### config.mk
export PLATFORM = ihp-sg13g2
export DESIGN_NAME = quick_rs232_rx_ovs
export DESIGN_NICKNAME = d
export VERILOG_FILES = /design/src/rtl/quick_rs232_pkg.sv /design/src/rtl/quick_rs232_fifo.sv /design/src/rtl/quick_rs232_rx_ovs.sv
export SDC_FILE = /design/constraint.sdc
export NUM_CORES = 1
export LEC_CHECK = 0
export BUFFER_PORTS_ARGS = -buffer_cell sg13g2_buf_4
export CORE_MARGIN = 24
export CORE_UTILIZATION = 40
export CTS_BUF_LIST = sg13g2_buf_4
export CTS_CLUSTER_SIZE = 5
export DETAILED_ROUTE_END_ITERATION = 16
export GPL_TIMING_DRIVEN = 0
export SYNTH_ARGS = -nofsm -noshare
export SYNTH_HDL_FRONTEND = slang
export SYNTH_SLANG_ARGS = --single-unit
### constraint.sdc
create_clock -name clk -period 1.8 [get_ports clk]
set_input_delay 0.36 -clock clk [delete_from_list [all_inputs] [get_ports clk]]
set_output_delay 0.36 -clock clk [all_outputs]
set_load 0.005 [all_outputs]
### src/rtl/quick_rs232_pkg.sv
// Shared types and helpers for the QuickRS232 oversampling receiver.
package quick_rs232_pkg;

  typedef enum logic [2:0] {
    PAR_NONE  = 3'd0,
    PAR_EVEN  = 3'd1,
    PAR_ODD   = 3'd2,
    PAR_MARK  = 3'd3,
    PAR_SPACE = 3'd4
  } parity_t;

  typedef enum logic [2:0] {
    ST_IDLE,
    ST_START,
    ST_DATA,
    ST_PARITY,
    ST_STOP1,
    ST_STOP2,
    ST_BREAK_WAIT
  } state_t;

  // Flag positions above the data field in a FIFO entry
  localparam int unsigned FLAG_PARITY = 0;
  localparam int unsigned FLAG_FRAME  = 1;
  localparam int unsigned FLAG_BREAK  = 2;
  localparam int unsigned NUM_FLAGS   = 3;

  function automatic int unsigned calc_div(input int unsigned clk_freq,
                                           input int unsigned baud,
                                           input int unsigned ovs);
    int unsigned d;
    d = clk_freq / (baud * ovs);
    return (d == 0) ? 1 : d;
  endfunction

  function automatic logic [3:0] decode_len(input logic [3:0] v);
    return (v >= 4'd5 && v <= 4'd9) ? v : 4'd8;
  endfunction

  function automatic parity_t decode_parity(input logic [2:0] v);
    case (v)
      3'd1:    return PAR_EVEN;
      3'd2:    return PAR_ODD;
      3'd3:    return PAR_MARK;
      3'd4:    return PAR_SPACE;
      default: return PAR_NONE;
    endcase
  endfunction

endpackage

### src/rtl/quick_rs232_fifo.sv
// Synchronous first-word-fall-through FIFO; head is zero while empty.
module quick_rs232_fifo #(
  parameter int unsigned WIDTH = 12,
  parameter int unsigned DEPTH = 16
) (
  input  logic                     clk,
  input  logic                     rst,
  input  logic                     wr_en,
  input  logic [WIDTH-1:0]         wr_data,
  input  logic                     rd_en,
  output logic [WIDTH-1:0]         rd_data,
  output logic                     full,
  output logic                     empty,
  output logic [$clog2(DEPTH):0]   count
);
  localparam int unsigned AW = $clog2(DEPTH);

  logic [WIDTH-1:0] mem [DEPTH];
  logic [AW-1:0]    wptr, rptr;
  logic             do_rd, do_wr;

  assign empty = (count == '0);
  assign full  = (count == (AW+1)'(DEPTH));
  assign do_rd = rd_en & ~empty;
  // A read on the same clock frees the slot, so a full FIFO still accepts the write
  assign do_wr = wr_en & (~full | do_rd);
  assign rd_data = empty ? '0 : mem[rptr];

  always_ff @(posedge clk) begin
    if (do_wr) mem[wptr] <= wr_data;
  end

  always_ff @(posedge clk) begin
    if (rst) begin
      wptr  <= '0;
      rptr  <= '0;
      count <= '0;
    end else begin
      if (do_wr) wptr <= wptr + AW'(1);
      if (do_rd) rptr <= rptr + AW'(1);
      case ({do_wr, do_rd})
        2'b10:   count <= count + (AW+1)'(1);
        2'b01:   count <= count - (AW+1)'(1);
        default: ;
      endcase
    end
  end

endmodule

### src/rtl/quick_rs232_rx_ovs.sv
// Oversampling RS-232 receiver with majority vote, runtime frame format,
// error-flagged receive FIFO and CTS flow control.
module quick_rs232_rx_ovs
  import quick_rs232_pkg::*;
#(
  parameter int unsigned CLK_FREQ      = 50000000,
  parameter int unsigned BAUD_RATE     = 115200,
  parameter int unsigned OVERSAMPLE    = 16,
  parameter int unsigned MAX_BYTE_LEN  = 9,
  parameter int unsigned FIFO_DEPTH    = 16,
  parameter int unsigned CTS_THRESHOLD = 12
) (
  input  logic                          clk,
  input  logic                          rst,
  input  logic                          rx,
  output logic                          cts,
  input  logic [3:0]                    cfg_byte_len,
  input  logic [2:0]                    cfg_parity,
  input  logic                          cfg_stop_bits,
  input  logic                          rx_read,
  output logic [MAX_BYTE_LEN-1:0]       rx_data,
  output logic                          rx_valid,
  output logic                          rx_err,
  output logic                          err_parity,
  output logic                          err_frame,
  output logic                          err_break,
  output logic                          err_overrun,
  input  logic                          err_clear,
  output logic                          rx_byte_received,
  output logic [$clog2(FIFO_DEPTH):0]   fifo_count
);
  localparam int unsigned DIV     = calc_div(CLK_FREQ, BAUD_RATE, OVERSAMPLE);
  localparam int unsigned DIV_W   = (DIV > 1) ? $clog2(DIV) : 1;
  localparam int unsigned SAMP_W  = $clog2(OVERSAMPLE);
  localparam int unsigned MID     = OVERSAMPLE / 2;
  localparam int unsigned CNT_W   = $clog2(FIFO_DEPTH) + 1;
  localparam int unsigned ENTRY_W = MAX_BYTE_LEN + NUM_FLAGS;

  state_t state, state_next;

  logic rx_meta, rx_sync, rx_prev;
  logic [DIV_W-1:0]  div_cnt;
  logic [SAMP_W-1:0] samp_cnt;
  logic tick, vote_now, bit_end;
  logic s_a, s_b, bit_now;

  logic [3:0]              len_q, bit_idx;
  parity_t                 par_q;
  logic                    two_stop_q;
  logic [MAX_BYTE_LEN-1:0] data_q;
  logic                    par_bit_q, par_err_q, frm_err_q, exp_par;

  logic start_frame, shift_en, par_en, stop1_en, done, is_break;
  logic rx_read_d, pop, fifo_full, fifo_empty, overrun_set;
  logic [ENTRY_W-1:0] entry, head;

  always_ff @(posedge clk) begin
    if (rst) begin
      rx_meta <= 1'b1;
      rx_sync <= 1'b1;
      rx_prev <= 1'b1;
    end else begin
      rx_meta <= rx;
      rx_sync <= rx_meta;
      rx_prev <= rx_sync;
    end
  end

  // Sample timing restarts from zero at the detected start edge
  assign tick     = (div_cnt == DIV_W'(DIV - 1));
  assign vote_now = tick && (samp_cnt == SAMP_W'(MID + 1));
  assign bit_end  = tick && (samp_cnt == SAMP_W'(OVERSAMPLE - 1));
  assign bit_now  = (s_a & s_b) | (s_a & rx_sync) | (s_b & rx_sync);

  always_ff @(posedge clk) begin
    if (rst || state == ST_IDLE) begin
      div_cnt  <= '0;
      samp_cnt <= '0;
    end else if (tick) begin
      div_cnt  <= '0;
      samp_cnt <= bit_end ? '0 : samp_cnt + SAMP_W'(1);
    end else begin
      div_cnt  <= div_cnt + DIV_W'(1);
    end
  end

  always_ff @(posedge clk) begin
    if (rst) begin
      s_a <= 1'b1;
      s_b <= 1'b1;
    end else if (tick) begin
      if (samp_cnt == SAMP_W'(MID - 1)) s_a <= rx_sync;
      if (samp_cnt == SAMP_W'(MID))     s_b <= rx_sync;
    end
  end

  always_ff @(posedge clk) begin
    if (rst) state <= ST_IDLE;
    else     state <= state_next;
  end

  always_comb begin
    state_next  = state;
    start_frame = 1'b0;
    shift_en    = 1'b0;
    par_en      = 1'b0;
    stop1_en    = 1'b0;
    done        = 1'b0;
    is_break    = 1'b0;
    case (state)
      ST_IDLE: if (rx_prev && !rx_sync) begin
        start_frame = 1'b1;
        state_next  = ST_START;
      end
      ST_START: begin
        if (vote_now && bit_now) state_next = ST_IDLE;
        else if (bit_end)        state_next = ST_DATA;
      end
      ST_DATA: begin
        shift_en = vote_now;
        if (bit_end && bit_idx == len_q - 4'd1)
          state_next = (par_q != PAR_NONE) ? ST_PARITY : ST_STOP1;
      end
      ST_PARITY: begin
        par_en = vote_now;
        if (bit_end) state_next = ST_STOP1;
      end
      ST_STOP1: begin
        stop1_en = vote_now;
        if (vote_now && !bit_now && data_q == '0 && !par_bit_q) begin
          done       = 1'b1;
          is_break   = 1'b1;
          state_next = ST_BREAK_WAIT;
        end else if (vote_now && !two_stop_q) begin
          done       = 1'b1;
          state_next = ST_IDLE;
        end else if (bit_end && two_stop_q) begin
          state_next = ST_STOP2;
        end
      end
      ST_STOP2: if (vote_now) begin
        done       = 1'b1;
        state_next = ST_IDLE;
      end
      ST_BREAK_WAIT: if (rx_sync) state_next = ST_IDLE;
      default: state_next = ST_IDLE;
    endcase
  end

  always_comb begin
    exp_par = 1'b0;
    case (par_q)
      PAR_EVEN: exp_par = ^data_q;
      PAR_ODD:  exp_par = ~^data_q;
      PAR_MARK: exp_par = 1'b1;
      default:  exp_par = 1'b0;
    endcase
  end

  always_ff @(posedge clk) begin
    if (rst) begin
      len_q      <= 4'd8;
      par_q      <= PAR_NONE;
      two_stop_q <= 1'b0;
      data_q     <= '0;
      bit_idx    <= '0;
      par_bit_q  <= 1'b0;
      par_err_q  <= 1'b0;
      frm_err_q  <= 1'b0;
    end else begin
      if (start_frame) begin
        len_q      <= decode_len(cfg_byte_len);
        par_q      <= decode_parity(cfg_parity);
        two_stop_q <= cfg_stop_bits;
        data_q     <= '0;
        bit_idx    <= '0;
        par_bit_q  <= 1'b0;
        par_err_q  <= 1'b0;
        frm_err_q  <= 1'b0;
      end
      if (shift_en) data_q[bit_idx] <= bit_now;
      if (state == ST_DATA && bit_end) bit_idx <= bit_idx + 4'd1;
      if (par_en) begin
        par_bit_q <= bit_now;
        par_err_q <= (bit_now != exp_par);
      end
      if (stop1_en && !bit_now) frm_err_q <= 1'b1;
    end
  end

  // The stop vote of the completing clock is folded straight into the entry
  assign entry = {is_break, frm_err_q | ~bit_now | is_break, par_err_q & ~is_break, data_q};

  assign pop         = rx_read & ~rx_read_d;
  assign overrun_set = done & fifo_full & ~pop;

  quick_rs232_fifo #(
    .WIDTH (ENTRY_W),
    .DEPTH (FIFO_DEPTH)
  ) u_fifo (
    .clk     (clk),
    .rst     (rst),
    .wr_en   (done),
    .wr_data (entry),
    .rd_en   (pop),
    .rd_data (head),
    .full    (fifo_full),
    .empty   (fifo_empty),
    .count   (fifo_count)
  );

  assign rx_data    = head[MAX_BYTE_LEN-1:0];
  assign err_parity = head[MAX_BYTE_LEN + FLAG_PARITY];
  assign err_frame  = head[MAX_BYTE_LEN + FLAG_FRAME];
  assign err_break  = head[MAX_BYTE_LEN + FLAG_BREAK];
  assign rx_err     = err_parity | err_frame | err_break;
  assign rx_valid   = ~fifo_empty;

  always_ff @(posedge clk) begin
    if (rst) begin
      rx_read_d        <= 1'b0;
      rx_byte_received <= 1'b0;
      err_overrun      <= 1'b0;
      cts              <= 1'b1;
    end else begin
      rx_read_d        <= rx_read;
      rx_byte_received <= done;
      if (overrun_set)    err_overrun <= 1'b1;
      else if (err_clear) err_overrun <= 1'b0;
      cts <= (fifo_count < CNT_W'(CTS_THRESHOLD));
    end
  end

endmodule
==> run metrics, run 1 <==
RD Place Congestion 0.4798; largest stage delay on the critical path 220 ps; leading post-synthesis cells by cell area sg13g2_dfrbpq_1, sg13g2_mux2_1, sg13g2_mux4_1; violations in the final reports negative setup slack; final number of max-transition violations 0; setup total negative slack -502.0 ps; Hold-fix buffers, CTS 0; Avg Cell Area, Syn 22.71 µm²; mapped cell area 0.02357 mm²; antenna violations before repair 0; PnR Total Power 11.96 mW; total number of nets in the final design 1,550; residual antenna-violating net count after detailed routing 0; worst path required time 1440 ps; count of mapped cells out of synthesis 1,038; Diodes inserted 0; startpoint kind of the worst setup timing path flip-flop; starting utilization of the core area 0.4084; minimum clock period 1905 ps; final hold vios 0; Yosys top cell area share 0.5279; most instantiated cells after synthesis sg13g2_dfrbpq_1, sg13g2_mux2_1, sg13g2_nand2_1, sg13g2_nor2_1, sg13g2_mux4_1; worst reg2reg path startpoint data_q[6]; most area-hungry cell type in the Yosys netlist sg13g2_dfrbpq_1; maximum ir drop on the vdd rail 0.008231 V; fill cell instance count of the final layout 3,037; total core area 0.05773 mm²; Critical Path Sink Type output pin; width of the chip 290.8 µm; area grow syn2layout 27.98%; measured slew at the worst slew-check pin 448.8 ps; clock latency reported for the late side of the worst-skew pair 410 ps; Leakage 1950 nW; GR Util All Layers 0.07172; total of flip-flops plus latches after synthesis 254; distinct cell type count of the synthesized netlist 35; vertical die dimension 290.8 µm; worst hold margin 101.5 ps; worst hold path startpoint rx_read; CP Cell Sequence buf_8, buf_16, mux4_1, mux4_1, nor2b_2, or3_1, buf_4; clock tree sinks 254; tapcell count 0; vias per inst 5.781; number of remaining DRC errors 0; htree depth 3; vias in the first global route 9,339; cell repeated most along the worst path sg13g2_mux4_1; Routed WL 46,790 µm; fraction of final layout cells with drive strength greater than 1 0.1914; number of port buffers 34; most frequently used cell type in the post-synthesis netlist sg13g2_dfrbpq_1; sequential fraction of the synthesis area 0.5279; arrival time at the worst endpoint 1540 ps; post-route worst setup slack -104.7 ps; number of primary I/O pins 35; CTS tree done; Hold WC Path Type input pin to flip-flop; total gr overflow 0; Final setup viols 10; crit path kind flip-flop to output pin; power density relative to cell area 396.5 mW/mm²; pin count of the biggest net entering global routing 9; Pre-Repair DR Iteration Count 5; count of warnings emitted by yosys 1; Max Fclk 525.0 MHz; maximum fanout along the worst path 7; number of placed instances with taps included 1,396; die area 0.08454 mm²; number of standard cells in the layout, taps in and fillers out 1,541; number of buffers created by CTS 60; number of design-rule violations left by the first detailed-router iteration 461; result of the run complete, but fails checks; Slowest cell on crit path sg13g2_dfrbpq_2; clock skew 24.37 ps; Max-cap violations 0; number of buffers between clock root and the deepest sink 3; setup slack at placement -632.5 ps; clock transition at the registers of the reported paths 50 ps; Most used DFF post-synth sg13g2_dfrbpq_1; routed length per placed instance 30.36 µm; setup repair after global routing missed its margin true; hpwl dp 33,850 µm; Row Count 63; relative max-transition margin 0.8210; master cell of the clock root buffer sg13g2_buf_4; vias 8,908; share of the cycle needed by the critical path after routing 1.058; global-route wire length before repair 69,800 µm; max-fanout violation count 0
[report_power, final]
part / total (mW) / internal [mW] / switching (mW)
Combinational: 1.47 / 0.856 / 0.617
Sequential: 7.76 / 7.71 / 0.0499
Clock: 2.73 / 1.32 / 1.41
[path summary, 6_finish.rpt]
| check | end | slack [ps] | cells after the start |
|---|---|---|---|
| hold reg to reg | u_fifo.mem[14][9] | 290 | 2 |
| setup / recovery | rx_err | -100 | 7 |
| setup reg to reg | u_fifo.count[3] | 80 | 12 |
| hold / removal | rx_read_d | 100 | 2 |
[worst max-delay path, delay by kind of cell (launching register included)]
kind	cells	cell delay, ps
simple gates	2	260
flops	1	220
buf+inv	3	260
mux	2	420
[timing repair]
item,CTS,global route
hold endpoints to repair,0,0
setup endpoints to repair,204,201
setup buffers,49,47
pin swaps,21,26
gates cloned,0,0
gates resized for setup,229,68
[metal layers]
metal   routed length, µm  track usage  vias to the layer above
Metal3              20070       0.1124                      162
Metal2              25580       0.1800                     4044
Metal4               1144     0.001468                        2
Metal5                  2            0                        -
Metal1                  -            -                     4700
[state kept, by name, summed over array words and instances (netlist names), 3 cells and up, named ones only]
signal        count
u_fifo.count      5
len_q             4
u_fifo.mem      192
par_q             3
samp_cnt          4
state             3
div_cnt           5
u_fifo.rptr       4
data_q            9
bit_idx           4
u_fifo.wptr       4
[logic make-up (layout without fill, tap and decap cells)]
group,Yosys count,count (layout),share of synthesized area
other cells,1,254,0.0003079
buf+inv,128,378,0.07405
compound gates,90,90,0.03648
xor+xnor,25,25,0.01539
flops,254,254,0.5279
mux,238,238,0.2323
simple gates,302,302,0.1136
[final cells by class]
cell class,count,area [µm²],area share
clock inverters,1,5.443,0.0001804
inverters,15,87.09,0.002887
multi-input cells,655,9524,0.3157
flip-flops and latches,254,12460,0.4131
repair buffers,200,3547,0.1176
tie cells,254,1843,0.06111
clock buffers,65,943.5,0.03127
plain buffers,97,1755,0.05816
[per-stage QoR]
step | util | instance area, µm²
CTS | 0.5105 | 29470
finish | 0.5226 | 30170
floorplan | - | 25410
global placement | 0.4487 | 25900
detailed placement | 0.4576 | 26420
global route | 0.5226 | 30170
[cell usage in the layout, fill, tap and decap left out, drive strengths merged]
cell    count
or2        13
inv        16
a221oi      2
buf       362
xnor2      15
and2        9
dfrbpq    254
mux4       58
o21ai      44
a22oi       4
nand2b     15
or3         5
a21oi      33
nor2       68
nor3       17
nor4       15
xor2       10
nor2b      27
and3        1
a21o        7
tiehi     254
and4        3
mux2      180
nand3      24
nand3b      2
nand4      33
nand2      70
Power figures use the tool's default switching activity.
==> inputs of run 2 (changes only) <==
--- a/config.mk
+++ b/config.mk
@@ -12,6 +12,7 @@
 export CTS_CLUSTER_SIZE = 5
 export DETAILED_ROUTE_END_ITERATION = 16
 export GPL_TIMING_DRIVEN = 0
+export PLACE_DENSITY = 0.62
 export SYNTH_ARGS = -nofsm -noshare
 export SYNTH_HDL_FRONTEND = slang
 export SYNTH_SLANG_ARGS = --single-unit
==> run metrics, run 2 (same netlist as run 1, synthesis figures left out) <==
arrival time at the worst endpoint 1540 ps (about the same); vias 8,890 (was 8,908); clock latency reported for the late side of the worst-skew pair 410 ps (about the same); setup slack at placement -615.8 ps (was -632.5 ps); power density relative to cell area 394.2 mW/mm² (was 396.5 mW/mm²); share of the cycle needed by the critical path after routing 1.055 (was 1.058); Pre-Repair DR Iteration Count 4 (was 5); measured slew at the worst slew-check pin 479.8 ps (was 448.8 ps); standard cell area after detailed placement 0.02642 mm² (unchanged); GR Util All Layers 0.07202 (was 0.07172); setup repair after global routing missed its margin true (unchanged); maximum fanout along the worst path 7 (unchanged); minimum clock period 1898 ps (was 1905 ps); hpwl dp 33,710 µm (was 33,850 µm); most frequent cells in the layout sg13g2_tiehi, sg13g2_dfrbpq_1, sg13g2_mux2_1, sg13g2_buf_4, sg13g2_buf_1 (unchanged); clock transition at the registers of the reported paths 40 ps (was 50 ps); clock tree sinks 254 (unchanged); global-route wire length before repair 69,940 µm (was 69,800 µm); leading cell type in the layout, fill and taps excluded sg13g2_tiehi (unchanged); post-layout util 0.5272 (was 0.5226); violations in the final reports negative setup slack (unchanged); routed length per placed instance 30.23 µm (was 30.36 µm); cell count of the worst reg-to-reg path 13 (was 12); RD Place Congestion 0.4712 (was 0.4798); antenna violations before repair 0 (unchanged); worst hold path startpoint rx_read (unchanged); pin count of the biggest net entering global routing 9 (unchanged); number of buffers created by CTS 61 (was 60); Max-cap violations 0 (unchanged); number of cells on the worst hold path 2 (unchanged); number of port buffers 34 (unchanged); post-route worst setup slack -98.29 ps (was -104.7 ps); starting utilization of the core area 0.4084 (unchanged); result of the run complete, but fails checks (unchanged); Diodes inserted 0 (unchanged); clock skew 15.58 ps (was 24.37 ps); total core area 0.05773 mm² (unchanged); PnR Total Power 12.00 mW (was 11.96 mW); width of the chip 290.8 µm (unchanged); tapcell count 0 (unchanged); vertical die dimension 290.8 µm (unchanged); maximum ir drop on the vdd rail 0.004693 V (was 0.008231 V); flip-flop count of the largest register, all copies and words added 192 (unchanged); vias per inst 5.735 (was 5.781); worst path required time 1440 ps (about the same); worst reg2reg path startpoint data_q[2] (was data_q[6]); crit path kind flip-flop to output pin (unchanged); Final setup viols 14 (was 10); reg2reg setup slack 0 ps (was 80 ps); Routed WL 46,850 µm (was 46,790 µm); number of design-rule violations left by the first detailed-router iteration 431 (was 461); vias in the first global route 9,388 (was 9,339); CTS tree done (unchanged); total number of nets in the final design 1,556 (was 1,550); final instance area 0.03043 mm² (was 0.03017 mm²); final hold vios 0 (unchanged); startpoint kind of the worst setup timing path flip-flop (unchanged); fill cell instance count of the final layout 3,056 (was 3,037); relative max-transition margin 0.8086 (was 0.8210); Hold-fix buffers, CTS 0 (unchanged); Row Count 63 (unchanged); Hold WC Path Type input pin to flip-flop (unchanged); number of remaining DRC errors 0 (unchanged); htree depth 3 (unchanged); Max Fclk 526.8 MHz (was 525.0 MHz); reg-to-reg critical path endpoint u_fifo.mem[7][8] (was u_fifo.count[3]); total gr overflow 0 (unchanged); Hold Path End rx_read_d (unchanged); master cell of the clock root buffer sg13g2_buf_4 (unchanged); Leakage 1933 nW (was 1950 nW); final number of max-transition violations 0 (unchanged); max-fanout violation count 0 (unchanged); registers with the most flip-flops u_fifo.mem: 192 flops, data_q: 9 flops (unchanged); number of buffers between clock root and the deepest sink 3 (unchanged); setup total negative slack -538.2 ps (was -502.0 ps); fraction of final layout cells with drive strength greater than 1 0.1923 (was 0.1914); number of primary I/O pins 35 (unchanged); Critical Path Sink Type output pin (unchanged); residual antenna-violating net count after detailed routing 0 (unchanged); Reg with most FFs u_fifo.mem (unchanged); die area 0.08454 mm² (unchanged); area grow syn2layout 29.10% (was 27.98%)
-- run 2: cell count changes in the layout (fill, tap and decap cells not counted), sizes merged --
| cell | change |
|---|---|
| buf | +5 |
| inv | +4 |
-- run 2: through the flow --
stage / hold slack, ps / std cells
after CTS: 91.23 / 1503
final: 112.8 / 1550
after floorplan: 261.9 / 1291
after global routing: 61.83 / 1550
after detailed placement: 277.4 / 1396
after global placement: 271.8 / 1325
-- run 2: timing repair --
| action | CTS | global route |
|---|---|---|
| gates resized for setup | 214 | 91 |
| setup endpoints to repair | 200 | 202 |
| setup buffers | 43 | 53 |
| hold endpoints to repair | 0 | 0 |
| pin swaps | 21 | 26 |
| gates cloned | 0 | 0 |
-- run 2: worst max-delay path, stage by stage, from the launching register on --
cell	delay [ps]
sg13g2_dfrbpq_2	210
sg13g2_buf_8	100
sg13g2_buf_16	80
sg13g2_mux4_1	210
sg13g2_mux4_1	190
sg13g2_nor2b_2	110
sg13g2_or3_1	150
sg13g2_buf_4	80
-- run 2: report_power, final --
part	switching [mW]	internal [mW]
combinational	0.618	0.859
clock	1.44	1.33
sequential	0.0442	7.71
total	2.10	9.89
-- run 2: worst max path at each step --
stage | endpoint | slack (ps) | depth (start not counted)
2_1_floorplan | rx_err | 200 | 6
3_3_place_gp | rx_data[4] | -390 | 7
3_5_place_dp | rx_data[6] | -620 | 11
4_1_cts | rx_err | -110 | 7
5_1_grt | rx_err | -190 | 8
6_report | rx_err | -100 | 7
-- run 2: layout make-up --
type / count / area [µm²] / area share
flip-flops and latches: 254 / 12460 / 0.4096
multi-input cells: 655 / 9515 / 0.3126
repair buffers: 200 / 3614 / 0.1188
plain buffers: 102 / 1936 / 0.06361
tie cells: 254 / 1843 / 0.06057
clock buffers: 65 / 943.5 / 0.03100
inverters: 15 / 87.09 / 0.002862
clock inverters: 5 / 29.03 / 0.0009539
-- run 2: routing by layer --
layer / vias to the layer above / wire length, µm / GRT usage
Metal1: 4724 / - / -
Metal2: 4057 / 25860 / 0.1792
Metal3: 109 / 20450 / 0.1144
Metal4: 0 / 544 / 0.001012
Metal5: - / 0 / 0
